[config.mk]
export PLATFORM = asap7
export DESIGN_NAME = vec_cache_sram_req_arb
export DESIGN_NICKNAME = d
export VERILOG_FILES = /design/src/rtl/vec_cache_sram_req_arb.sv
export SDC_FILE = /design/constraint.sdc
export NUM_CORES = 1
export LEC_CHECK = 0
export ABC_CLOCK_PERIOD_IN_PS = 327
export BUFFER_PORTS_ARGS = -buffer_cell BUFx2_ASAP7_75t_R
export CORE_UTILIZATION = 45
export CORNER = TC
export DETAILED_ROUTE_END_ITERATION = 10
export PLACE_DENSITY = 0.74
export SLEW_MARGIN = 20
export SYNTH_ARGS = -nofsm -noshare
export SYNTH_HDL_FRONTEND = slang
export SYNTH_SLANG_ARGS = --single-unit
[constraint.sdc]
# times in ps, capacitances in fF
create_clock -name clk -period 327 [get_ports clk]
set_clock_uncertainty 20 [all_clocks]
set_input_delay 32.7 -clock clk [delete_from_list [all_inputs] [get_ports clk]]
set_output_delay 32.7 -clock clk [all_outputs]
set_load 1 [all_outputs]
[src/rtl/vec_cache_sram_req_arb.sv]
// Request scheduler and read-response buffer in front of one SRAM instance.
// Arbitrates read/write request streams onto the shared SRAM port, captures
// the one-cycle-latency read data into a tagged response FIFO, and promotes
// a starving read over write traffic.

package vec_cache_sram_pkg;
    typedef struct packed {
        logic [8:0] addr;
        logic [1:0] byte_sel;
        logic       mode;
    } sram_inst_cmd_t;
endpackage

module vec_cache_sram_req_arb
    import vec_cache_sram_pkg::*;
#(
    parameter int TAG_W      = 8,
    parameter int STARVE_MAX = 4,
    parameter int RSP_DEPTH  = 2
) (
    input  logic                           clk,
    input  logic                           rst,
    input  logic                           rd_req_valid,
    output logic                           rd_req_ready,
    input  sram_inst_cmd_t                 rd_req_cmd,
    input  logic [TAG_W-1:0]               rd_req_tag,
    input  logic                           wr_req_valid,
    output logic                           wr_req_ready,
    input  sram_inst_cmd_t                 wr_req_cmd,
    input  logic [31:0]                    wr_req_data,
    output logic                           read_vld,
    output sram_inst_cmd_t                 read_cmd,
    output logic                           write_vld,
    output sram_inst_cmd_t                 write_cmd,
    output logic [31:0]                    wr_data,
    input  logic [31:0]                    rd_data,
    output logic                           rsp_valid,
    input  logic                           rsp_ready,
    output logic [31:0]                    rsp_data,
    output logic [TAG_W-1:0]               rsp_tag,
    output logic [$clog2(RSP_DEPTH):0]     rsp_count
);

    localparam int AW = $clog2(RSP_DEPTH);
    localparam int CW = AW + 1;

    logic [3:0]       starve_cnt_q, starve_cnt_d;
    logic             inflight_q, inflight_d;
    logic [TAG_W-1:0] tag_q, tag_d;
    logic [AW-1:0]    wr_ptr_q, wr_ptr_d;
    logic [AW-1:0]    rd_ptr_q, rd_ptr_d;
    logic [CW-1:0]    count_q, count_d;
    logic [31:0]      mem_data_q [RSP_DEPTH];
    logic [TAG_W-1:0] mem_tag_q  [RSP_DEPTH];

    logic [CW:0]      credit_sum;
    logic             rd_credit_ok;
    logic             force_rd;
    logic             push;
    logic             pop;

    // Arbitration and combinational issue onto the SRAM port.
    always_comb begin
        credit_sum   = {1'b0, count_q} + (CW+1)'(inflight_q);
        rd_credit_ok = credit_sum < (CW+1)'(RSP_DEPTH);
        // Forced priority only matters while a read is actually waiting;
        // otherwise a saturated counter would stall writes with nothing to serve.
        force_rd     = rd_req_valid & rd_credit_ok & (starve_cnt_q == 4'(STARVE_MAX));
        wr_req_ready = !rst & !force_rd;
        rd_req_ready = !rst & rd_credit_ok & !(wr_req_valid & !force_rd);
        write_vld    = wr_req_valid & wr_req_ready;
        read_vld     = rd_req_valid & rd_req_ready;
        read_cmd     = rd_req_cmd;
        write_cmd    = wr_req_cmd;
        wr_data      = wr_req_data;
    end

    // Next-state for starvation counter, read pipeline and FIFO bookkeeping.
    always_comb begin
        starve_cnt_d = starve_cnt_q;
        inflight_d   = read_vld;
        tag_d        = tag_q;
        push         = inflight_q;
        pop          = (count_q != '0) & rsp_ready;
        wr_ptr_d     = wr_ptr_q;
        rd_ptr_d     = rd_ptr_q;
        count_d      = count_q;

        if (read_vld) begin
            starve_cnt_d = 4'd0;
            tag_d        = rd_req_tag;
        end else if (rd_req_valid & rd_credit_ok & write_vld &
                     (starve_cnt_q != 4'(STARVE_MAX))) begin
            // Only a read that lost to a write counts; lack of credit does not.
            starve_cnt_d = starve_cnt_q + 4'd1;
        end

        if (push) wr_ptr_d = wr_ptr_q + AW'(1);
        if (pop)  rd_ptr_d = rd_ptr_q + AW'(1);
        case ({push, pop})
            2'b10:   count_d = count_q + CW'(1);
            2'b01:   count_d = count_q - CW'(1);
            default: count_d = count_q;
        endcase
    end

    // State registers with synchronous reset; an in-flight read is dropped.
    always_ff @(posedge clk) begin
        if (rst) begin
            starve_cnt_q <= 4'd0;
            inflight_q   <= 1'b0;
            tag_q        <= '0;
            wr_ptr_q     <= '0;
            rd_ptr_q     <= '0;
            count_q      <= '0;
        end else begin
            starve_cnt_q <= starve_cnt_d;
            inflight_q   <= inflight_d;
            tag_q        <= tag_d;
            wr_ptr_q     <= wr_ptr_d;
            rd_ptr_q     <= rd_ptr_d;
            count_q      <= count_d;
        end
    end

    // Response storage; contents are masked at the output while empty.
    always_ff @(posedge clk) begin
        if (push && !rst) begin
            mem_data_q[wr_ptr_q] <= rd_data;
            mem_tag_q[wr_ptr_q]  <= tag_q;
        end
    end

    // Head-of-FIFO response, forced to zero while empty.
    always_comb begin
        rsp_valid = (count_q != '0);
        rsp_count = count_q;
        rsp_data  = rsp_valid ? mem_data_q[rd_ptr_q] : 32'd0;
        rsp_tag   = rsp_valid ? mem_tag_q[rd_ptr_q]  : '0;
    end

`ifndef SYNTHESIS
    // The credit check must make a push into a full FIFO unreachable.
    always_ff @(posedge clk) begin
        if (!rst && push && !pop) begin
            assert (count_q != CW'(RSP_DEPTH))
            else $error("response FIFO push while full");
        end
    end
`endif

endmodule
[asap7_excerpts/config.mk]
# Excerpt of asap7/config.mk
# A value set with ?= is a default, which the design's own settings replace.
export DONT_USE_CELLS          = *x1p*_ASAP7* *xp*_ASAP7*
export DONT_USE_CELLS          += SDF* ICG*
export MIN_ROUTING_LAYER       ?= M2
export MIN_CLK_ROUTING_LAYER   ?= M4
export MAX_ROUTING_LAYER       ?= M7
[asap7_excerpts/tech.lef]
# Excerpt of asap7/lef/asap7_tech_1x_201209.lef
LAYER M2
  TYPE ROUTING ;
  DIRECTION HORIZONTAL ;
  WIDTH 0.018 ;
  PITCH 0.045 0.036 ;
END M2
LAYER M3
  TYPE ROUTING ;
  DIRECTION VERTICAL ;
  PITCH 0.036 ;
  WIDTH 0.018 ;
END M3
LAYER M4
  TYPE ROUTING ;
  DIRECTION HORIZONTAL ;
  PITCH 0.048 ;
  WIDTH 0.024 ;
END M4
LAYER M5
  TYPE ROUTING ;
  DIRECTION VERTICAL ;
  PITCH 0.048 ;
  WIDTH 0.024 ;
END M5
LAYER M6
  TYPE ROUTING ;
  DIRECTION HORIZONTAL ;
  PITCH 0.064 ;
  WIDTH 0.032 ;
END M6
LAYER M7
  TYPE ROUTING ;
  DIRECTION VERTICAL ;
  PITCH 0.064 ;
  WIDTH 0.032 ;
  TYPE ROUTING ;
  DIRECTION VERTICAL ;
END M7
# Excerpt of asap7/lef/asap7sc7p5t_28_R_1x_220121a.lef
SITE asap7sc7p5t
  CLASS CORE ;
  SIZE 0.054 BY 0.270 ;
END asap7sc7p5t
[asap7_excerpts/setRC.tcl]
# Excerpt of asap7/setRC.tcl
# kohm/um and fF/um, for estimates until the routed wires are extracted.
set_layer_rc -layer M2 -resistance 4.62311E-02 -capacitance 1.84542E-01
set_layer_rc -layer M3 -resistance 3.63251E-02 -capacitance 1.53955E-01
set_layer_rc -layer M4 -resistance 2.03083E-02 -capacitance 1.89434E-01
set_layer_rc -layer M5 -resistance 1.93005E-02 -capacitance 1.71593E-01
set_layer_rc -layer M6 -resistance 1.18619E-02 -capacitance 1.76146E-01
set_layer_rc -layer M7 -resistance 1.25311E-02 -capacitance 1.47030E-01
set_wire_rc -signal -resistance 3.23151E-02 -capacitance 1.73323E-01
set_wire_rc -clock -resistance 5.13971E-02 -capacitance 1.44549E-01
[asap7_excerpts/cells.lib]
/* Parts of the Liberty data used for synthesis and timing (excerpt, values as in the source).
   Cells: for some kinds of gate, the type with the most instances after synthesis of run 1. It also
   covers part of the worst setup path after layout of run 1. Delay tables are given for some arcs
   of that path. Further tables are examples, with their first few index points only. Units and
   nominal conditions, the same in each file, are given once. Other cells, attributes and tables are
   omitted. */
/* asap7/lib/NLDM/asap7sc7p5t_AO_RVT_TT_nldm_211120.lib.gz */
library (asap7sc7p5t_AO_RVT_TT_nldm_211120) {
  delay_model : table_lookup;
  capacitive_load_unit (1,ff);
  leakage_power_unit : "1pW";
  time_unit : "1ps";
  voltage_unit : "1V";
  nom_temperature : 25;
  nom_voltage : 0.7;
  operating_conditions (PVT_0P7V_25C) {
    process : 1;
    temperature : 25;
    voltage : 0.7;
  }
  cell (AO21x1_ASAP7_75t_R) {
    area : 0.08748;
    leakage_power () {
      value : 121.333;
    }
    pin (Y) {
      direction : output;
      function : "(A1 * A2) + (B)";
    }
    pin (A1) {
      direction : input;
      capacitance : 0.556025;
    }
    pin (A2) {
      direction : input;
      capacitance : 0.57002;
    }
    pin (B) {
      direction : input;
      capacitance : 0.570737;
    }
  }
}
/* asap7/lib/NLDM/asap7sc7p5t_INVBUF_RVT_TT_nldm_220122.lib.gz */
library (asap7sc7p5t_INVBUF_RVT_TT_nldm_211120) {
  lu_table_template (delay_template_7x7_x1) {
    variable_1 : input_net_transition;
    variable_2 : total_output_net_capacitance;
  }
  cell (BUFx2_ASAP7_75t_R) {
    area : 0.0729;
    leakage_power () {
      value : 136.426;
    }
    pin (Y) {
      direction : output;
      function : "A";
    }
    pin (A) {
      direction : input;
      capacitance : 0.534279;
    }
  }
  cell (INVx1_ASAP7_75t_R) {
    area : 0.04374;
    pin (Y) {
      direction : output;
      function : "!A";
      timing () {
        related_pin : "A";
        timing_sense : negative_unate;
        timing_type : combinational;
        cell_rise (delay_template_7x7_x1) {
          index_1 ("5, 10, 20, 40, 80, 160, 320");
          index_2 ("0.72, 1.44, 2.88, 5.76, 11.52, 23.04, 46.08");
          values ( \
            "6.90715, 9.84125, 15.5755, 26.9756, 49.6911, 95.0852, 185.841", \
            "8.69936, 11.6159, 17.3129, 28.738, 51.4415, 96.774, 187.526", \
            "11.5932, 15.2686, 21.1646, 32.4575, 55.0418, 100.506, 191.151", \
            "15.6899, 20.6986, 28.2361, 39.9619, 62.513, 107.798, 198.791", \
            "21.0838, 28.1233, 38.7407, 54.3196, 77.9532, 123.03, 213.516", \
            "28.5652, 38.3047, 53.061, 74.7708, 106.1, 154.007, 243.749", \
            "38.8422, 52.0426, 72.259, 102.852, 146.785, 210.057, 305.864" \
          );
        }
      }
    }
    pin (A) {
      direction : input;
      capacitance : 0.619928;
    }
  }
}
/* asap7/lib/NLDM/asap7sc7p5t_SEQ_RVT_TT_nldm_220123.lib */
library (asap7sc7p5t_SEQ_RVT_TT_nldm_220123) {
  lu_table_template (delay_template_7x7) {
    variable_1 : input_net_transition;
    variable_2 : total_output_net_capacitance;
  }
  power_lut_template (passive_power_template_7x1) {
    variable_1 : input_transition_time;
  }
  cell (DFFHQNx1_ASAP7_75t_R) {
    area : 0.2916;
    leakage_power () {
      value : 229.737;
    }
    pin (QN) {
      direction : output;
      function : "IQN";
      timing () {
        related_pin : "CLK";
        timing_sense : non_unate;
        timing_type : rising_edge;
        cell_fall (delay_template_7x7) {
          index_1 ("5, 10, 20, 40, 80, 160, 320");
          index_2 ("0.72, 1.44, 2.88, 5.76, 11.52, 23.04, 46.08");
          values ( \
            "45.3965, 50.6291, 58.9449, 71.3712, 92.0028, 130.155, 205.035", \
            "47.1353, 52.3665, 60.6831, 73.1098, 93.7363, 131.906, 206.78", \
            "50.4067, 55.6394, 63.9543, 76.3841, 97.0178, 135.181, 210.049", \
            "56.0443, 61.2689, 69.5821, 82.014, 102.663, 140.816, 215.688", \
            "63.7522, 69.0054, 77.3232, 89.7627, 110.403, 148.556, 223.446", \
            "74.2208, 79.4393, 87.7537, 100.194, 120.85, 159.017, 233.905", \
            "88.24, 93.4425, 101.744, 114.199, 134.848, 173.039, 247.907" \
          );
        }
      }
    }
    pin (CLK) {
      direction : input;
      capacitance : 0.474736;
      internal_power () {
        when : "(!D * !QN)";
        fall_power (passive_power_template_7x1) {
          index_1 ("5, 10");
          values ( \
            "0.573837, 0.570405" \
          );
        }
      }
    }
    pin (D) {
      direction : input;
      capacitance : 0.558822;
    }
    ff (IQN,IQNN) {
      clocked_on : "CLK";
      next_state : "!D";
    }
  }
}
/* asap7/lib/NLDM/asap7sc7p5t_SIMPLE_RVT_TT_nldm_211120.lib.gz */
library (asap7sc7p5t_SIMPLE_RVT_TT_nldm_211120) {
  lu_table_template (delay_template_7x7_x1) {
    variable_1 : input_net_transition;
    variable_2 : total_output_net_capacitance;
  }
  cell (AND5x2_ASAP7_75t_R) {
    area : 0.2916;
    pin (Y) {
      direction : output;
      function : "(A * B * C * D * E)";
      timing () {
        related_pin : "D";
        timing_sense : positive_unate;
        timing_type : combinational;
        cell_rise (delay_template_7x7_x1) {
          index_1 ("5, 10, 20, 40, 80, 160, 320");
          index_2 ("5.76, 11.52, 23.04, 46.08, 92.16, 184.32, 368.64");
          values ( \
            "49.2721, 62.3555, 86.14, 132.03, 223.256, 405.549, 769.932", \
            "50.6066, 63.732, 87.4916, 133.373, 224.606, 406.901, 771.284", \
            "52.8136, 65.9323, 89.7015, 135.605, 226.823, 409.111, 773.496", \
            "56.3704, 69.4962, 93.258, 139.163, 230.382, 412.673, 777.057", \
            "61.7423, 75.1035, 98.9918, 144.916, 236.151, 418.451, 782.827", \
            "69.3253, 82.8388, 106.963, 153.177, 244.538, 426.771, 791.127", \
            "78.6216, 92.6642, 116.874, 163.169, 254.756, 437.448, 801.614" \
          );
        }
      }
    }
    pin (A) {
      direction : input;
      capacitance : 0.997415;
    }
    pin (B) {
      direction : input;
      capacitance : 0.948971;
    }
    pin (C) {
      direction : input;
      capacitance : 0.977818;
    }
    pin (D) {
      direction : input;
      capacitance : 0.947618;
    }
    pin (E) {
      direction : input;
      capacitance : 0.934934;
    }
  }
  cell (NAND2x1_ASAP7_75t_R) {
    area : 0.08748;
    leakage_power () {
      value : 91.2355;
    }
    pin (Y) {
      direction : output;
      function : "(!A) + (!B)";
    }
    pin (A) {
      direction : input;
      capacitance : 0.990183;
    }
    pin (B) {
      direction : input;
      capacitance : 0.990331;
    }
  }
  cell (NOR2x1_ASAP7_75t_R) {
    area : 0.08748;
    leakage_power () {
      value : 82.0628;
    }
    pin (Y) {
      direction : output;
      function : "(!A * !B)";
    }
    pin (A) {
      direction : input;
      capacitance : 1.00136;
    }
    pin (B) {
      direction : input;
      capacitance : 1.01718;
    }
  }
}
# Word-level counts from Yosys, hierarchy flattened

Memories as Yosys holds them, arrays and structs flattened. A register that Yosys moved wholly into a read port is not among the register bits.
Cells that the tools add are included.

Add/subtract/negate cells: 6
Magnitude comparators: 1
Equal/unequal tests: 4
Mux-type cells: 9
Bitwise operators: 11
Reduce and logical (&&, ||, !) cells: 7

Operator list:

| operator                                                                      | number |
|---|---|
| 32-bit 2-to-1 mux                                                             | 1 |
| 1-bit AND                                                                     | 11 |
| 8-bit 2-to-1 mux                                                              | 1 |
| 1-bit 2-to-1 mux                                                              | 6 |
| 4-bit by 1-bit adder with 4-bit output (second input constant)                | 1 |
| 4-bit by 3-bit == test with 1-bit output (second input constant)              | 1 |
| 4-bit by 3-bit inequality test with 1-bit output (second input constant)      | 1 |
| 2-bit one-hot mux with 2 select lines                                         | 1 |
| 2-bit nonzero test                                                            | 2 |
| 2-bit by 1-bit adder with 3-bit output                                        | 1 |
| 1-bit zero test                                                               | 3 |
| 3-bit by 2-bit less-than comparator with 1-bit output (second input constant) | 1 |
| 1-bit adder (second input constant)                                           | 2 |
| 2-bit by 1-bit adder with 2-bit output (second input constant)                | 1 |
| 2-bit by 1-bit == test with 1-bit output (second input constant)              | 1 |
| 2-bit == test (second input constant)                                         | 1 |
| 2-bit OR reduction                                                            | 1 |
| 2-bit by 1-bit subtractor with 2-bit output (second input constant)           | 1 |
| 1-bit logical AND                                                             | 1 |

Flip-flop bits (word level): 17
RAM bits: 80
Output and inout port bits: 103
Logic and storage cells: 46
Memories kept: 2

Memories:

| memory     | depth | bits a word | rd ports | clocked after Yosys merged registers in | wr ports | RTL line | text |
|---|---|---|---|---|---|---|---|
| mem_data_q | 2     | 32          | 1        | 1                                       | 1        | 53       | `logic [31:0] mem_data_q [RSP_DEPTH];` |
| mem_tag_q  | 2     | 8           | 1        | 1                                       | 1        | 54       | `logic [TAG_W-1:0] mem_tag_q [RSP_DEPTH];` |

# Logic depth before layout (Yosys ltp)

Gate-level depths: netlist of run 1.

Depth after elaboration: 10
Gate-level depth with buffers: 7
Mapped depth without buffers: 4

# Worst setup path after synthesis of run 1

OpenSTA, ideal clock, no wires.

Kind: register to output
From: register count_q[1], in the netlist rsp_count[1]
To: output port rd_req_ready
Arrival: 203.3 ps
Slack: 71.0 ps
Stages on the path, launching flop included: 6
Cell sequence: DFFHQNx1 > BUFx6f > OA211x2 > AND5x1 > OR2x2 > AND3x1

Longest elaborated chain between the ends: 8
Elaborated cells between the ends (all ways): 9
Those cells by class: 1 x add/sub; 1 x order compare; 5 x bitwise; 2 x reduce/logical

RTL lines:

| item                                                      | RTL line | text |
|---|---|---|
| start, declared                                           | 52       | `logic [CW-1:0] count_q, count_d;` |
| start signal, assigned                                    | 122      | `count_q <= count_d;` |
| 2-bit by 1-bit adder with 3-bit output (*)                | 64       | `credit_sum = {1'b0, count_q} + (CW+1)'(inflight_q);` |
| 3-bit by 2-bit less-than comparator with 1-bit output (*) | 65       | `rd_credit_ok = credit_sum < (CW+1)'(RSP_DEPTH);` |
| 1-bit AND (2 in series)                                   | 68       | `force_rd = rd_req_valid & rd_credit_ok & (starve_cnt_q == 4'(STARVE_MAX));` |
| 1-bit zero test                                           | 70       | `rd_req_ready = !rst & rd_credit_ok & !(wr_req_valid & !force_rd);` |
| 1-bit AND                                                 | 70       |  |
| 1-bit zero test                                           | 70       |  |
| 1-bit AND (*)                                             | 70       |  |
| end, declared                                             | 24       | `output logic rd_req_ready,` |

Every way passes the cells marked *; elsewhere a longest branch is shown, timed or not.

# Worst setup path in the final report of run 1

From: register starve_cnt_q[2]
To: output port rd_req_ready

Longest elaborated chain between the ends: 6

RTL lines:

| item                                     | RTL line | text |
|---|---|---|
| start, declared                          | 47       | `logic [3:0] starve_cnt_q, starve_cnt_d;` |
| start signal, assigned                   | 117      | `starve_cnt_q <= starve_cnt_d;` |
| 4-bit by 3-bit == test with 1-bit output | 68       |  |
| 1-bit AND                                | 68       |  |
| 1-bit zero test                          | 70       |  |
| 1-bit AND                                | 70       |  |
| 1-bit zero test                          | 70       |  |
| 1-bit AND                                | 70       |  |

No other way between the ends.

# Use of the excerpt's cells after synthesis of run 1

Instances and area:

| library cell     | number | total area (sq um) |
|---|---|---|
| DFFHQNx1         | 98     | 28.577 |
| BUFx2            | 80     | 5.832 |
| AO21x1           | 72     | 6.299 |
| NOR2x1           | 69     | 6.036 |
| NAND2x1          | 60     | 5.249 |
| INVx1            | 57     | 2.493 |
| other types (18) | 114    | 13.122 |
| all cells        | 550    | 67.607 |

# Worst setup path after layout of run 1, arc by arc

Loads are pin plus wire capacitance. Wire resistance can move a delay away from a plain table lookup.

Kind: register to output
Launch clock arrival: 65.4 ps

Arc by arc:

| library cell | timing arc | edge in and out | wire delay to the input (ps) | slew at the input (ps) | fanout | load capacitance (fF) | arc delay (ps) | arrival at the output (ps) |
|---|---|---|---|---|---|---|---|---|
| DFFHQNx1     | CLK to QN  | rise to fall    | 0.0                          | 28.0                   | 3      | 2.77                  | 65.4           | 130.8 |
| INVx1        | A to Y     | fall to rise    | 0.3                          | 34.7                   | 2      | 1.81                  | 21.0           | 152.1 |
| AND5x2       | D to Y     | rise to rise    | 0.1                          | 25.0                   | 3      | 2.69                  | 46.7           | 198.9 |
| OR2x2        | B to Y     | rise to rise    | 0.2                          | 22.0                   | 2      | 1.81                  | 24.3           | 223.4 |
| AND3x1       | B to Y     | rise to rise    | 0.1                          | 12.7                   | 1      | 0.95                  | 25.9           | 249.4 |
| BUFx3        | A to Y     | rise to rise    | 0.1                          | 15.1                   | 1      | 1.19                  | 18.4           | 267.8 |

Arrival: 267.9 ps
Required time: 274.3 ps
Slack: 6.4 ps

==> run summary, run 1 <==
- complete, no violations — outcome
- DFFHQNx1_ASAP7_75t_R — Most used DFF post-synth
- 7 — worst reg2reg path depth
- 274 ps — Data required, critical path
- 1 — number of warnings reported in the yosys synthesis log
- 0 — DRC violation count after routing
- 14.3 um — Die X-Extent
- 42.3% — post-synth top area share
- 0 — max-cap violations
- 745 — number of fillers in the final layout
- 1330 um — wire length reported by the detailed router
- 24 — number of library cell types mapped by synthesis
- 67.6 um2 — post-synthesis cell area
- 28 ps — clock transition at the register clock pins on the worst setup and hold paths after CTS
- 607 um — total M3 wirelength after detailed routing
- 0 — diodes inserted
- 983 uW — total power of the final layout
- 823 — number of nets in the layout
- 56.6% — Final Core Density
- 29.2 um2 — total area of multi-input combinational cells
- 2120 um — first-pass GRT wire length
- 816 um — estimated wirelength of the detail-placed design
- 65 ps — clock latency on the worst-skew pair
- inflight_q — Reg2Reg Launch Point
- 65 — largest net degree at the start of global routing
- DFFHQNx1_ASAP7_75t_R — library cell with the highest instance count after synthesis
- 0.540 — Placer Congestion
- reg2out — critical path type
- true — unrepaired setup endpoints after global routing
- 9 — number of buffers created by CTS
- 98.0% — final clock period utilization by the worst path
- 24.0% — area delta synth->final
- 5107 — number of vias in the routed layout
- 3120 MHz — Max Fclk
- mem_data_q[0][11] — critical register-to-register path endpoint
- 0.00295 V — Peak supply drop
- 0 — Post-DRT Antenna Nets
- 3 — # H-tree levels
- in2reg — type of the worst min-delay path
- 6.25 — mean number of vias per cell
- 491 um — sum of routed wire segments on M2
- 14.3 um — Die H
- 45.6% — initial cell density of the core
- 0 — global-route congestion overflow total
- 7.80% — overall global routing resource usage
- DFFHQNx1_ASAP7_75t_R, BUFx2_ASAP7_75t_R, AO21x1_ASAP7_75t_R, NOR2x1_ASAP7_75t_R, NAND2x1_ASAP7_75t_R — top cells by instance count after synthesis
- 49.4% — layout cell share with drive strength beyond 1
- 321 ps — crit path time final
- 3 — number of detailed-routing iterations run before antenna repair
- DFFHQNx1_ASAP7_75t_R — largest area contributor in the synthesized netlist
- starve_cnt_q[2] — launch point of the critical path
- 0 — final-report hold violation count
- 0.123 um2 — average instance area after synthesis
- built — clock tree from TritonCTS
- 42.3% — sequential fraction of the synthesis area
- register — Critical Path Source Type
- 158 — Iteration-0 DRC Markers
- 203 um2 — area enclosed by the die boundary
- 0% — proportion of synthesized flip-flops having asynchronous set or reset
- 149 um — routed length on M4
- 3 — CP max FO
- 550 — number of standard cells after synthesis
- 204 — number of top-level pins
- 148 um2 — Core Region
- 2 — maximum buffer depth of the clock tree
- 0 — final count of pins violating max slew
- 0 ps — setup TNS after final layout
- 91 — number of port buffers
- 141 ps — slew at the pin closest to its max-slew limit
- 75.9 nW — LEAKAGE
- 11700 nW/um2 — power per standard cell area
- 268 ps — Arr. time, crit path
- primary output — Critical Path Sink Type
- rd_req_ready — crit path capture
- 56.1% — relative max-transition margin
- 651 — synthesized netlist net count
- 1.63 um — average wire per standard cell
- 21 ps — reg-to-reg slack, setup
- 4775 — via count of the first global-routing pass
- 98 — flops & latches, synth
- 4.35 ps — worst hold-check slack
- 45 — number of cell rows
- 0 — endpoints failing setup
- 28.6 um2 — Sequential cell area
- 98 — clock net sink count
- DFFHQNx1_ASAP7_75t_R, AO21x1_ASAP7_75t_R, NOR2x1_ASAP7_75t_R — largest cells by area after synthesis
- BUFx4_ASAP7_75t_R — clock tree root driver cell
layer usage:
metal,vias to the layer above,part of all wire [%],GRT usage [%]
M1,2068,-,-
M2,2576,37,16.7
M3,284,46,14.5
M4,161,11,3.38
M5,18,6.0,3.65
M6,0,0.15,0.312
M7,-,0,0
flip-flops by register name, summed over array words and instances, names as in the netlist, named ones only:
| signal | count |
|---|---|
| tag_q | 8 |
| mem_data_q | 64 |
| wr_ptr_q | 1 |
| rd_ptr_q | 1 |
| rsp_count | 2 |
| inflight_q | 1 |
| starve_cnt_q | 4 |
| mem_tag_q | 16 |
worst max-delay path, cell delays in order (launching register included):
cell                  delay (ps)
DFFHQNx1_ASAP7_75t_R          65
INVx1_ASAP7_75t_R             21
AND5x2_ASAP7_75t_R            47
OR2x2_ASAP7_75t_R             24
AND3x1_ASAP7_75t_R            26
BUFx3_ASAP7_75t_R             18
stage by stage:
stage                     cells  worst slack (ps)  cell area, um2
after floorplan             550              71.0            67.6
after global placement      648              42.7            70.3
after detailed placement    648              40.2            70.3
after CTS                   789             -3.01            81.4
after global routing        817             -1.71            83.9
final                       817              6.38            83.9
how the worst min path moves through the flow:
| stage | cells after the start | slack (ps) | startpoint | to |
|---|---|---|---|---|
| after detailed placement | 2 | 38 | rd_req_tag[6] | tag_q[6] |
| after global placement | 2 | 38 | rd_req_tag[6] | tag_q[6] |
| final | 4 | 4 | rd_data[16] | mem_data_q[1][16] |
| after CTS | 4 | 0.002 | rd_data[30] | mem_data_q[1][30] |
| after global routing | 4 | 0.6 | rd_data[16] | mem_data_q[1][16] |
| after floorplan | 1 | 21 | rd_data[10] | mem_data_q[0][10] |
placed cells by master (no fill, tap or decap), drive strengths merged, types with 4 or more instances in the layout:
master | Yosys | layout
AND2 | 5 | 5
AND3 | 4 | 4
AO21 | 72 | 72
BUF | 93 | 269
DFFHQN | 98 | 98
INV | 57 | 58
NAND2 | 60 | 60
NOR2 | 69 | 69
OA21 | 21 | 21
OA211 | 50 | 50
OR3 | 4 | 4
XNOR2 | 4 | 4
kinds of logic (layout without fill, tap and decap cells):
group	Yosys count	after routing	share of synthesized area, %
AO/OA/AOI/OAI	147	147	22.0
buffers and inverters	150	327	15.0
flip-flops	98	98	42.3
XOR/XNOR	5	5	1.19
AND/OR/NAND/NOR	150	150	19.6
final cells by class:
type	instances	area share (%)
multi-input combinational	302	34.8
sequential	98	34.1
timing repair buffer	254	23.0
tap	90	3.13
inverter	57	2.97
clock buffer	15	1.88
clock inverter	1	0.0869
where the power goes:
| group | internal [mW] | total [mW] | switching (mW) | leakage [nW] |
|---|---|---|---|---|
| combinational | 0.160 | 0.253 | 0.0930 | 51.7 |
| sequential | 0.480 | 0.535 | 0.0554 | 22.3 |
| clock | 0.0838 | 0.195 | 0.111 | 1.94 |
| total | 0.723 | 0.983 | 0.259 | 75.9 |
repair_timing:
item	4_1_cts	5_1_grt
setup buffers	3	7
resized for setup	7	10
hold endpoints to repair	75	29
gates cloned	0	1
hold buffers	122	20
pin swaps	1	6
setup endpoints to repair	43	42
No activity file was read; power rests on OpenSTA's default activity.
==> run 2, diff against run 1 <==
--- a/config.mk
+++ b/config.mk
@@ -10,8 +10,9 @@
 export CORE_UTILIZATION = 45
 export CORNER = TC
 export DETAILED_ROUTE_END_ITERATION = 10
+export MAX_ROUTING_LAYER = M5
 export PLACE_DENSITY = 0.74
-export SLEW_MARGIN = 20
+export SLEW_MARGIN = 5
 export SYNTH_ARGS = -nofsm -noshare
 export SYNTH_HDL_FRONTEND = slang
 export SYNTH_SLANG_ARGS = --single-unit
==> run summary, run 2 (synthesis results as in run 1) <==
- 45 — number of cell rows, unchanged
- 77.2 nW — LEAKAGE, +1.6%
- 0.594 — Placer Congestion, +9.9%
- 39.0 ps — setup slack at placement, -1.19 ps
- 1360 um — wire length reported by the detailed router, +2.0%
- 321 ps — crit path time final, +0.462 ps
- 3110 MHz — Max Fclk, -0.14%
- reg2out — critical path type
- 148 um2 — Core Region, unchanged
- 810 um — estimated wirelength of the detail-placed design, -0.72%
- 55.8% — relative max-transition margin, -0.24 points
- 3 — # H-tree levels, unchanged
- 0 — final-report hold violation count, unchanged
- 0 — endpoints failing setup, unchanged
- 3 — CP max FO, unchanged
- mem_data_q — register with the highest flop count
- 0 — diodes inserted, unchanged
- BUFx2_ASAP7_75t_R, DFFHQNx1_ASAP7_75t_R, AO21x1_ASAP7_75t_R, NOR2x1_ASAP7_75t_R, NAND2x1_ASAP7_75t_R — most frequent cells in the layout
- true — unrepaired setup endpoints after global routing
- 268 ps — Arr. time, crit path, about the same
- 14.3 um — Die X-Extent, unchanged
- 0 — max-cap violations, unchanged
- 45.6% — initial cell density of the core, unchanged
- inflight_q — Reg2Reg Launch Point
- 0 — DRC violation count after routing, unchanged
- 64 — number of flip-flops under the largest register name, unchanged
- 274 ps — Data required, critical path, about the same
- 2130 um — first-pass GRT wire length, +0.90%
- 0 — final count of pins violating max slew, unchanged
- complete, no violations — outcome
- BUFx2_ASAP7_75t_R — commonest non-fill, non-tap cell in the layout
- 10.2% — overall global routing resource usage, +2.4 points
- 91 — number of port buffers, unchanged
- 65 — largest net degree at the start of global routing, unchanged
- 9 — number of buffers created by CTS, unchanged
- 66 ps — clock latency on the worst-skew pair, about the same
- 5.92 ps — post-route setup slack, -0.462 ps
- BUFx4_ASAP7_75t_R — clock tree root driver cell
- 141 ps — slew at the pin closest to its max-slew limit, +0.775 ps
- 98.2% — final clock period utilization by the worst path, +0.14 points
- 25.7% — area delta synth->final
- 4798 — via count of the first global-routing pass, +0.48%
- 98 — clock net sink count, unchanged
- mem_data_q: 64 flops, mem_tag_q: 16 flops, tag_q: 8 flops — leading registers by flop count
- built — clock tree from TritonCTS
- 203 um2 — area enclosed by the die boundary, unchanged
- rsp_count[0] — launch point of the critical path
- primary output — Critical Path Sink Type
- register — Critical Path Source Type
- 27 ps — clock transition at the register clock pins on the worst setup and hold paths after CTS, about the same
- 0 — Post-DRT Antenna Nets, unchanged
- wr_req_valid — hold path start
- 0.00330 V — Peak supply drop, +12%
- 204 — number of top-level pins, unchanged
- 12100 nW/um2 — power per standard cell area, +3.5%
- 5145 — number of vias in the routed layout, +0.74%
- 50.2% — layout cell share with drive strength beyond 1, +0.82 points
- 721 — number of fillers in the final layout, -3.2%
- 6.22 — mean number of vias per cell, -0.47%
- 833 — number of nets in the layout, +1.2%
- 0 — global-route congestion overflow total, unchanged
- 138 — Iteration-0 DRC Markers, -13%
- in2reg — type of the worst min-delay path
- 14.3 um — Die H, unchanged
- 1.64 um — average wire per standard cell, +0.72%
- 4 — number of detailed-routing iterations run before antenna repair, +1
- 0 ps — setup TNS after final layout, unchanged
- 2 — maximum buffer depth of the clock tree, unchanged
-- run 2: path summary, 6_finish.rpt --
| kind | end | depth (start not counted) | slack (ps) |
|---|---|---|---|
| worst max register to register | mem_data_q[0][4] | 7 | 15 |
| worst min register to register | mem_tag_q[1][5] | 2 | 41 |
| worst max-delay path | rd_req_ready | 5 | 6 |
| worst min-delay path | inflight_q | 4 | 6 |
-- run 2: cell type report --
cell class              count  area (um2)  area share (%)
multi-input cells         302        29.2            34.3
flip-flops and latches     98        28.6            33.7
repair buffers            264        20.0            23.5
well taps                  90        2.62            3.09
inverters                  57        2.49            2.93
clock buffers              14        1.95            2.30
clock inverters             2       0.146           0.172
-- run 2: repair_timing --
action / 4_1_cts / 5_1_grt
hold buffers: 134 / 19
hold endpoints to repair: 76 / 13
setup buffers: 2 / 8
gates cloned: 0 / 0
resized for setup: 8 / 7
setup endpoints to repair: 43 / 42
pin swaps: 3 / 3
-- run 2: critical path: stages, from the launching register on --
cell	delay, ps
DFFHQNx1_ASAP7_75t_R	60
OA211x2_ASAP7_75t_R	36
AND5x2_ASAP7_75t_R	37
OR2x2_ASAP7_75t_R	24
AND3x1_ASAP7_75t_R	26
BUFx3_ASAP7_75t_R	18
-- run 2: routing by layer --
metal,routed length (um),global-route usage [%]
M3,624,14.9
M6,0,-
M4,135,3.21
M7,0,-
M2,521,17.1
M5,76,3.41
-- run 2: report_power, final --
| group | internal, mW | leakage, nW | total (mW) | switching, mW |
|---|---|---|---|---|
| Clock | 0.117 | 2.76 | 0.232 | 0.116 |
| Sequential | 0.480 | 22.3 | 0.535 | 0.0551 |
| Combinational | 0.167 | 52.1 | 0.264 | 0.0969 |
-- run 2: stage by stage --
step	hold slack (ps)	cell area [um2]	cells	total power, mW	utilization [%]
after floorplan	20.9	67.6	550	0.735	-
after global placement	37.9	70.3	648	0.749	47.4
after detailed placement	38.1	70.3	648	0.754	47.4
after CTS	-33.7	82.7	800	1.02	55.7
after global routing	3.75	85.0	827	1.06	57.3
final	6.22	85.0	827	1.03	57.3
